`src/rtl/mac_pkg.sv`:
```
// Shared defaults and state type for the MAC operand sequencer.
package mac_pkg;

  localparam int unsigned MAC_DW_DEF   = 8;
  localparam int unsigned MAC_ACCW_DEF = 16;
  localparam int unsigned MAC_LAT      = 3;
  localparam int unsigned MAC_CNTW_DEF = 8;

  typedef enum logic [1:0] {
    ACCUM  = 2'd0,
    DRAIN  = 2'd1,
    RESULT = 2'd2
  } mac_seq_state_t;

endpackage

```
`src/rtl/mac_seq.sv`:
```
// Feeds operand pairs to the 8x8 MAC, aligns its clear with the first pair,
// waits out the MAC pipeline and returns one dot-product result per vector.
module mac_seq #(
  parameter int unsigned DW      = mac_pkg::MAC_DW_DEF,
  parameter int unsigned ACCW    = mac_pkg::MAC_ACCW_DEF,
  parameter int unsigned MAC_LAT = mac_pkg::MAC_LAT,
  parameter int unsigned CNTW    = mac_pkg::MAC_CNTW_DEF
) (
  input  logic            clk,
  input  logic            reset,
  input  logic            s_valid,
  output logic            s_ready,
  input  logic [DW-1:0]   s_a,
  input  logic [DW-1:0]   s_b,
  input  logic            s_last,
  output logic [DW-1:0]   mac_a,
  output logic [DW-1:0]   mac_b,
  output logic            mac_reset,
  input  logic [ACCW-1:0] mac_z,
  output logic            m_valid,
  input  logic            m_ready,
  output logic [ACCW-1:0] m_z,
  output logic [CNTW-1:0] m_count
);
  import mac_pkg::*;

  localparam int unsigned DCW = $clog2(MAC_LAT + 1);

  mac_seq_state_t  state_q, state_d;
  logic            first_q, first_d;
  logic            s_ready_q, s_ready_d;
  logic [DW-1:0]   mac_a_q, mac_a_d;
  logic [DW-1:0]   mac_b_q, mac_b_d;
  logic            mac_reset_q, mac_reset_d;
  logic [CNTW-1:0] beat_cnt_q, beat_cnt_d;
  logic [DCW-1:0]  drain_cnt_q, drain_cnt_d;
  logic            m_valid_q, m_valid_d;
  logic [ACCW-1:0] m_z_q, m_z_d;
  logic [CNTW-1:0] m_count_q, m_count_d;

  // Next-state and output logic; idle cycles push zero operands into the MAC.
  always_comb begin
    state_d     = state_q;
    first_d     = first_q;
    mac_a_d     = '0;
    mac_b_d     = '0;
    mac_reset_d = 1'b0;
    beat_cnt_d  = beat_cnt_q;
    drain_cnt_d = drain_cnt_q;
    m_valid_d   = m_valid_q;
    m_z_d       = m_z_q;
    m_count_d   = m_count_q;

    case (state_q)
      ACCUM: begin
        if (s_valid && s_ready_q) begin
          mac_a_d     = s_a;
          mac_b_d     = s_b;
          mac_reset_d = first_q;
          first_d     = 1'b0;
          if (first_q) begin
            beat_cnt_d = CNTW'(1);
          end else if (beat_cnt_q != {CNTW{1'b1}}) begin
            beat_cnt_d = beat_cnt_q + CNTW'(1);
          end
          if (s_last) begin
            state_d     = DRAIN;
            drain_cnt_d = DCW'(MAC_LAT);
          end
        end
      end
      DRAIN: begin
        if (drain_cnt_q == '0) begin
          m_z_d     = mac_z;
          m_count_d = beat_cnt_q;
          m_valid_d = 1'b1;
          state_d   = RESULT;
        end else begin
          drain_cnt_d = drain_cnt_q - DCW'(1);
        end
      end
      RESULT: begin
        if (m_ready) begin
          m_valid_d = 1'b0;
          first_d   = 1'b1;
          state_d   = ACCUM;
        end
      end
      default: begin
        state_d = ACCUM;
      end
    endcase

    // Registered ready follows the state being entered, so it rises the cycle after a result handshake.
    s_ready_d = (state_d == ACCUM);
  end

  // State register; reset holds the MAC in clear so the next vector starts from zero.
  always_ff @(posedge clk) begin
    if (reset) begin
      state_q     <= ACCUM;
      first_q     <= 1'b1;
      s_ready_q   <= 1'b0;
      mac_a_q     <= '0;
      mac_b_q     <= '0;
      mac_reset_q <= 1'b1;
      beat_cnt_q  <= '0;
      drain_cnt_q <= '0;
      m_valid_q   <= 1'b0;
      m_z_q       <= '0;
      m_count_q   <= '0;
    end else begin
      state_q     <= state_d;
      first_q     <= first_d;
      s_ready_q   <= s_ready_d;
      mac_a_q     <= mac_a_d;
      mac_b_q     <= mac_b_d;
      mac_reset_q <= mac_reset_d;
      beat_cnt_q  <= beat_cnt_d;
      drain_cnt_q <= drain_cnt_d;
      m_valid_q   <= m_valid_d;
      m_z_q       <= m_z_d;
      m_count_q   <= m_count_d;
    end
  end

  assign s_ready   = s_ready_q;
  assign mac_a     = mac_a_q;
  assign mac_b     = mac_b_q;
  assign mac_reset = mac_reset_q;
  assign m_valid   = m_valid_q;
  assign m_z       = m_z_q;
  assign m_count   = m_count_q;

endmodule

```
`config.mk`:
```
export PLATFORM = asap7
export DESIGN_NAME = mac_seq
export DESIGN_NICKNAME = d
export VERILOG_FILES = /design/src/rtl/mac_pkg.sv /design/src/rtl/mac_seq.sv
export SDC_FILE = /design/constraint.sdc
export NUM_CORES = 1
export LEC_CHECK = 0
export ABC_AREA = 1
export BUFFER_PORTS_ARGS = -buffer_cell BUFx2_ASAP7_75t_R
export CAP_MARGIN = 20
export CORE_UTILIZATION = 56
export CORNER = TC
export DETAILED_ROUTE_END_ITERATION = 12
export PLACE_DENSITY = 0.86
export SLEW_MARGIN = 15
export SYNTH_ARGS = -nofsm -noshare
export SYNTH_HDL_FRONTEND = slang
export SYNTH_SLANG_ARGS = --single-unit
```
`constraint.sdc`:
```
# times in ps, capacitances in fF
create_clock -name clk -period 606 [get_ports clk]
set_input_delay 0 -clock clk [delete_from_list [all_inputs] [get_ports clk]]
set_output_delay 0 -clock clk [all_outputs]
set_load 1 [all_outputs]
```
==> metrics.txt, run 1 <==
I/O Pins 80; vias in the first global route approximately 3k; Worst Tran Pin Value 151.8 ps; syn_nets 300; clock sinks 56; Max Buffers Root-to-Sink 2; critical path class reg2reg; GP Congestion 0.5095; share of cells above drive strength 1 58.39%; total grt overflow 0; number of buffers created by CTS 5; total power 0.2252 mW; Max-slew headroom 52.57%; Ant. Diodes 0; H-tree depth 2; CTS tree done; Mapped Cells 263; Max-Cap Viols 0; critical path fanouts, max 20; Crit. End Element flop; Hold Slack around 1.3 ps; die width 9.756 µm; status completed; library cells used by synthesis 25; WP data arrival between 300 and 400 ps; initial DRC count 38; minimum clock period around 320 ps; leading cell type in the layout, fill and taps excluded BUFx2; Rows 28; Non-Filler Instances approximately 500; DRC violations left 0; Switch Pwr 0.05668 mW; Multi-input gate area 13.53 µm²; RSZ-0062 raised after global routing false; WP data required roughly 650 ps; register area share after synthesis 48.46%; Post-CTS Setup Inserts 0; Synth Flop Type DFFHQNx1; Worst-Skew Late Latency approximately 62 ps; die area approximately 95 µm²; register bit total from synthesis 56; Starting Density 57.72%; Total GRT Usage 11.48%; Fmax slightly above 3 GHz; sw frac 25.17%; Flop pwr share 51.6%; Placeable Area 58.38 µm²; Avg Synthesized Cell Area roughly 0.13 µm²; largest net degree at the start of global routing 32; register area 16.33 µm²; Cell Pwr Density around 4600 nW/µm²; clock network fraction of total power between 30% and 40%; final clock skew 6.845 ps; Internal Pwr Total 0.1685 mW; Final Setup Violations 0; worst min path class in2reg; period utilization 53.54%; synthesized area around 34 µm²; post-layout net count slightly below 500; clock-pin slew on the worst setup and hold paths 54 ps; post-route ant nets 0; DR vias 3085; CP startpoint kind flop; Final Hold Viols 0; port bufs 79; DRT Pass-1 Iters 4; first-pass GRT wire length 1.391 mm; Slew Viols, Final 0; Comb pwr share around 17%; placed cells 388; routed wire length per instance 1.815 µm; dpl hpwl 470 µm; P_leak 46.64 nW; synthesis-to-layout area growth 46.48%; setup TNS 0 ps; Yosys warning total 1; post-synthesis async set-or-reset flop share 0%; commonest non-fill, non-tap cells in the layout BUFx2, INVx1, DFFHQNx1; drt via density 6.133; die extent in y 9.756 µm; drt total wl 913 µm; VDD IR-drop max 1.956 mV; CTS root buf BUFx2; # fillers 190
## worst max-delay path, stage by stage, from the launching register on
cell      delay, ps
DFFHQNx1         70
INVx3            12
AND4x1           91
OAI21x1          70
INVx5            31
NAND2x1          16
AOI21x1          15
## area by class of cell
type | instances | area share, %
Clock buffer | 7 | 2.038
Clock inverter | 1 | 0.6499
Inverter | 63 | 5.849
Multi-Input combinational cell | 133 | 27.41
Sequential cell | 56 | 33.09
Tap cell | 56 | 3.309
Timing Repair Buffer | 187 | 27.65
## cell families (layout without fill, tap and decap cells)
group | after synthesis | after routing | share of synthesized area [%]
buffers and inverters | 74 | 258 | 11.38
and+or+nand+nor | 63 | 63 | 18.69
AOI/OAI and AO/OA | 70 | 70 | 21.46
DFF | 56 | 56 | 48.46
## metal layers
layer  global-route usage [%]  vias to the layer above  wire length [µm]  share of wire, %
M4                      2.615                       77                81               8.9
M2                      21.19                     1593               276                30
M1                          -                     1178                 -                 -
M5                      6.420                        0                69               7.6
M3                      25.34                      237               486                53
M7                          0                        -                 0                 0
M6                          0                        0                 0                 0
## final timing paths
kind / start / endpoint / slack, ps / cells after the start
min reg2reg: drain_cnt_q[0] / drain_cnt_q[0] / 61 / 1
min: mac_z[5] / m_z[5] / 1 / 5
max reg2reg: s_ready / beat_cnt_q[3] / 282 / 6
max: s_ready / beat_cnt_q[3] / 282 / 6
## power by group through the flow
stage | registers, mW | clock network, mW | logic, mW
2_1_floorplan | 0.121 | 0 | 0.0183
3_3_place_gp | 0.121 | 0 | 0.0261
3_5_place_dp | 0.121 | 0 | 0.0263
4_1_cts | 0.116 | 0.0699 | 0.0365
5_1_grt | 0.116 | 0.0725 | 0.0400
6_report | 0.116 | 0.0704 | 0.0386
## sequential cells by signal, indices dropped and copies added (netlist names)
signal and cells:
m_z 16, beat_cnt_q 8, m_count 8, mac_a 8
mac_b 8, drain_cnt_q 2, state_q 2, first_q 1
m_valid 1, mac_reset 1, s_ready 1
## through the flow
stage	instance area (µm²)	utilization, %	setup slack (ps)
floorplan	33.69	-	378.1
global placement	40.23	68.91	306.5
detailed placement	40.23	68.91	302.8
CTS	48.92	83.79	291.4
global route	49.35	84.54	274.1
finish	49.35	84.54	281.5
## what timing repair did
action,in CTS,in global routing
hold buffers,101,6
gates resized for setup,0,0
endpoints found under the hold margin,48,6
## synth_stat cells (2+ instances only)
library cell / n / area share (%)
NOR2x1: 11 / 2.9
BUFx3: 5 / 1.3
AND2x4: 2 / 0.87
INVx2: 3 / 0.52
AOI21x1: 11 / 3.8
OR3x1: 2 / 0.52
NAND2x1: 14 / 3.6
AND3x1: 21 / 5.5
OA21x2: 47 / 14
AO21x1: 8 / 2.1
INVx1: 58 / 7.5
NAND2x2: 4 / 1.7
AND2x2: 3 / 0.78
OAI21x1: 3 / 1.0
BUFx2: 5 / 1.1
NOR2x2: 2 / 0.87
DFFHQNx1: 56 / 48
Power figures use the tool's default switching activity.
==> run 2: changes to the inputs <==
- CORE_UTILIZATION: 56 -> 52
- PLACE_DENSITY: 0.86 -> 0.81
- clock period: 606 -> 320 ps (I/O delays scaled with it)
==> metrics.txt, run 2 (same netlist as run 1, synthesis figures left out) <==
status completed; Critical R2R Launch state_q[0]; I/O Pins 80 (unchanged); Rows 29 (+3.6%); critical path fanouts, max 18 (-10%); GP Congestion 0.5197 (+2.0%); clock-pin slew on the worst setup and hold paths 50 ps (-5 ps); Placeable Area 62.58 µm² (+7.2%); Max-slew headroom 72.90% (+20 points); Slew Viols, Final 0 (unchanged); post-layout net count 485 (+0.41%); global-route M3 utilization 22.69% (-2.6 points); H-tree depth 2 (unchanged); M2 Use GR 17.64% (-3.5 points); die area 101.0 µm² (+6.1%); first-pass GRT wire length 1.286 mm (-7.5%); commonest non-fill, non-tap cells in the layout BUFx2, INVx1, DFFHQNx1; # fillers 233 (+23%); WP data arrival 323 ps (-46 ps); Final Hold Viols 0 (unchanged); Worst Tran Pin Value 86.73 ps (-65.05 ps); routed wire length per instance 1.655 µm (-8.8%); critical path class reg2reg; r2r setup slk 41 ps (-240 ps); M3 wire len 430 µm (-12%); post-route ant nets 0 (unchanged); largest net degree at the start of global routing 33 (+3.1%); Worst R2R Path Depth 7 (+1); VDD IR-drop max 3.114 mV (+59%); drt via density 5.955 (-2.9%); CTS tree done; DRC violations left 0 (unchanged); Hold EP m_z[14]; WL M2 249 µm (-9.8%); Hold Path Origin mac_z[14]; WP data required 364 ps (-287 ps); CP startpoint kind flop; die extent in y 10.05 µm (+3.0%); dpl hpwl 484.4 µm (+3.1%); CTS root buf BUFx2; Fmax 3.588 GHz (+16%); DR vias 3019 (-2.1%); share of cells above drive strength 1 58.57% (+0.19 points); DRT Pass-1 Iters 3 (-1); CTS resizes 0 (unchanged); minimum clock period 278.7 ps (-45.77 ps); Cell Pwr Density 8521 nW/µm² (+87%); clock sinks 56 (unchanged); routed wl M4 86 µm (+6.2%); Max Buffers Root-to-Sink 2 (unchanged); Max-Cap Viols 0 (unchanged); Final Setup Violations 0 (unchanged); Worst-Skew Late Latency 62 ps (about the same); Crit. End Element flop; GR Util M4 3.224% (+0.61 points); Starting Density 53.84% (-3.9 points); Hold Slack 3.171 ps (+1.884 ps); Largest register FFs 16 (unchanged); worst min path class in2reg; port bufs 79 (unchanged); drt total wl 839 µm (-8.1%); vias in the first global route 2936 (-0.64%); Total GRT Usage 10.18% (-1.3 points); Worst R2R End m_count[2]; leading cell type in the layout, fill and taps excluded BUFx2; design area 49.37 µm² (about the same); synthesis-to-layout area growth 46.52% (about the same); Ant. Diodes 0 (unchanged); initial DRC count 66 (+74%); DP Area 40.63 µm² (+1.0%); GRT Max-Usage Layer M3; die width 10.05 µm (+3.0%); setup TNS 0 ps (unchanged); final clock skew 7.175 ps (+0.3301 ps); Hold Path Cell Cnt 5 (unchanged); period utilization 87.09% (+34 points); Post-CTS Setup Inserts 0 (unchanged); number of buffers created by CTS 5 (unchanged); RSZ-0062 raised after global routing false; P_leak 47.06 nW (+0.89%); total grt overflow 0 (unchanged)
==> run 2: cell count changes in the layout (fill, tap and decap cells not counted) <==
cell          change
BUFx3             +4
INVx3             +1
CKINVDCx5p33      -1
BUFx2             -2
==> run 2: routing by layer <==
| metal | vias up | share of wire (%) |
|---|---|---|
| M1 | 1182 | - |
| M2 | 1525 | 30 |
| M3 | 232 | 51 |
| M4 | 80 | 10 |
| M5 | 0 | 8.8 |
| M6 | 0 | 0 |
| M7 | - | 0 |
==> run 2: worst max-delay path by stage <==
stage                              from       endpoint  cells after the start
after CTS                    state_q[0]     m_count[2]                      7
final                        state_q[0]     m_count[2]                      7
after detailed placement     state_q[0]     m_count[4]                      7
after floorplan           beat_cnt_q[4]  beat_cnt_q[2]                      7
after global placement       state_q[0]     m_count[2]                      7
after global routing         state_q[0]     m_count[2]                      7
==> run 2: layout make-up <==
cell class	count	area, µm²	share of cell area, %
sequential	56	16.33	33.08
timing repair buffer	189	13.85	28.06
multi-input combinational	133	13.53	27.41
inverter	63	2.887	5.848
tap	58	1.691	3.426
clock buffer	7	1.006	2.038
clock inverter	1	0.07290	0.1477
==> run 2: worst max-delay path, cell delays in order, from the launching register on <==
cell,delay (ps)
DFFHQNx1,72
INVx1,19
NAND2x1,16
INVx1,19
NAND2x2,36
INVx2,36
BUFx3,42
AOI21x1,16
==> run 2: repair_timing <==
item,4_1_cts,5_1_grt
endpoints found under the hold margin,48,4
endpoints found under the setup margin,0,0
hold buffers,101,4
==> run 2: stage by stage <==
stage / worst slack (ps) / power, mW / util, % / cells
after floorplan: 92.13 / 0.2637 / - / 263
after global placement: 56.19 / 0.2798 / 64.93 / 394
after detailed placement: 53.00 / 0.2804 / 64.93 / 394
after CTS: 46.07 / 0.4175 / 78.43 / 503
after global routing: 32.91 / 0.4283 / 78.89 / 507
final: 41.32 / 0.4207 / 78.89 / 507
==> run 2: where the power goes <==
part	switching [mW]	leakage [nW]	internal, mW
registers	0.00408	12.4	0.216
clock network	0.0668	1.44	0.0614
logic	0.0318	33.3	0.0409
==> run 3: changes to the inputs <==
- CORE_ASPECT_RATIO: default -> 0.7
==> metrics.txt, run 3 (same netlist as run 1, synthesis figures left out) <==
port bufs 79 (unchanged); worst path bufs/invs 2 (-2); Max-slew headroom 66.58% (-6.3 points); Worst Setup SP beat_cnt_q[2]; synthesis-to-layout area growth 47.73%; Switch Pwr 0.1080 mW (+5.3%); drt total wl 900 µm (+7.3%); RSZ-0062 raised after global routing false; critical path class reg2reg; period utilization 84.04% (-3.0 points); clock-pin slew on the worst setup and hold paths 53 ps (+4 ps); Crit path max-delay family flip-flops; number of buffers created by CTS 5 (unchanged); GR Util M4 2.475% (-0.75 points); commonest non-fill, non-tap cells in the layout BUFx2, INVx1, DFFHQNx1; initial DRC count 67 (+1.5%); post-route ant nets 0 (unchanged); Placeable Area 61.94 µm² (-1.0%); Hold EP m_z[11]; CP Cell Sequence NOR3x2 > NAND2x2 > OAI21x1 > INVx5 > NAND2x1 > AOI21x1 > BUFx2; Cell Pwr Density 8056 nW/µm² (-5.5%); r2r setup slk 51 ps (+10 ps); Max Buffers Root-to-Sink 2 (unchanged); Largest register FFs 16 (unchanged); Critical Path Max Stage Delay 91 ps (+19 ps); Worst R2R End beat_cnt_q[0]; die area 101.5 µm² (+0.52%); largest net degree at the start of global routing 26 (-21%); die extent in y 8.735 µm (-13%); drt via density 6.086 (+2.2%); Worst Tran Pin Value 107.0 ps (+20.23 ps); H-tree depth 2 (unchanged); global-route M3 utilization 21.00% (-1.7 points); I/O Pins 80 (unchanged); Flop pwr share 54.9% (+2.6 points); share of cells above drive strength 1 59.74% (+1.2 points); post-layout net count 498 (+2.7%); VDD IR-drop max 3.201 mV (+2.8%); total grt overflow 0 (unchanged); Final Setup Violations 0 (unchanged); WP data required 375 ps (+11 ps); clock network fraction of total power 26.1% (-4.4 points); vias in the first global route 2885 (-1.7%); Starting Density 54.40% (+0.56 points); # fillers 221 (-5.2%); first-pass GRT wire length 1.364 mm (+6.1%); status completed; setup TNS 0 ps (unchanged); leading cell type in the layout, fill and taps excluded BUFx2; Internal Pwr Total 0.2930 mW (-7.9%); final clock skew 7.953 ps (+0.7773 ps); Total GRT Usage 10.46% (+0.28 points); Worst-Skew Late Latency 62 ps (about the same); Critical R2R Launch beat_cnt_q[2]; Comb pwr share 19.0% (+1.7 points); Max-Cap Viols 0 (unchanged); Hold Path Cell Cnt 5 (unchanged); Ant. Diodes 0 (unchanged); Hold Path Origin mac_z[11]; critical path fanouts, max 7 (-11); Multi-input gate area 13.53 µm² (unchanged); CTS root buf BUFx2; worst min path class in2reg; clock sinks 56 (unchanged); minimum clock period 268.9 ps (-9.749 ps); CTS tree done; Final Hold Viols 0 (unchanged); CP startpoint kind flop; dpl hpwl 480.5 µm (-0.81%); Crit. End Element flop; Fmax 3.718 GHz (+3.6%); Slowest-stage cell, CP DFFHQNx1; Rows 24 (-17%); WP data arrival 324 ps (about the same); register area 16.33 µm² (unchanged); sw frac 26.93% (+2.5 points); routed wire length per instance 1.765 µm (+6.6%); M2 Use GR 22.89% (+5.2 points); die width 11.62 µm (+16%); Worst R2R Path Depth 7 (unchanged); P_leak 47.48 nW (+0.90%); DR vias 3104 (+2.8%); GRT Max-Usage Layer M2; Post-CTS Setup Inserts 0 (unchanged); DRT Pass-1 Iters 2 (-1); total power 0.4010 mW (-4.7%); GP Congestion 0.5277 (+1.5%); DRC violations left 0 (unchanged); Slew Viols, Final 0 (unchanged)
-- run 3: worst min-delay path, stage by stage --
cell	delay, ps
BUFx2	15
BUFx2	17
BUFx2	17
OA21x2	22
OA21x2	15
-- run 3: layout make-up --
class / count / share of cell area, %
clock buffer: 6 / 1.142
clock inverter: 2 / 0.4394
inverter: 63 / 5.800
multi-input combinational: 133 / 27.18
sequential: 56 / 32.81
tap: 48 / 2.812
timing repair buffer: 202 / 29.82
-- run 3: power groups by stage --
stage               logic (mW)  clock network [mW]  registers, mW
detailed placement      0.0509                   0          0.229
finish                  0.0761               0.105          0.220
CTS                     0.0703               0.104          0.220
floorplan               0.0347                   0          0.229
global route            0.0794               0.109          0.221
global placement        0.0506                   0          0.229
-- run 3: layer usage --
| metal | wire length (µm) | vias up |
|---|---|---|
| M1 | - | 1208 |
| M2 | 320 | 1586 |
| M3 | 439 | 248 |
| M4 | 85 | 62 |
| M5 | 54 | 0 |
| M6 | 0 | 0 |
| M7 | 0 | - |
-- run 3: what timing repair did --
action	CTS	global route
hold buffers	101	18
endpoints found under the hold margin	48	18
gates resized for setup	0	0
-- run 3: worst max-delay path by stage --
| stage | to | slack [ps] | depth (start not counted) |
|---|---|---|---|
| floorplan | beat_cnt_q[2] | 92 | 7 |
| global placement | m_count[7] | 74 | 7 |
| detailed placement | m_count[7] | 70 | 7 |
| CTS | beat_cnt_q[0] | 59 | 7 |
| global route | beat_cnt_q[0] | 44 | 7 |
| finish | beat_cnt_q[0] | 51 | 7 |
-- run 3: metrics by stage --
step / util [%] / hold slack [ps] / setup slack (ps) / area, µm² / std cells
global route: 80.37 / 0.6094 / 43.69 / 49.78 / 510
CTS: 78.25 / -3.541 / 59.31 / 48.46 / 492
detailed placement: 65.09 / 20.77 / 70.40 / 40.31 / 383
finish: 80.37 / 0.7477 / 51.06 / 49.78 / 510
floorplan: - / 3.242 / 92.13 / 33.69 / 263
global placement: 65.09 / 20.51 / 74.37 / 40.31 / 383
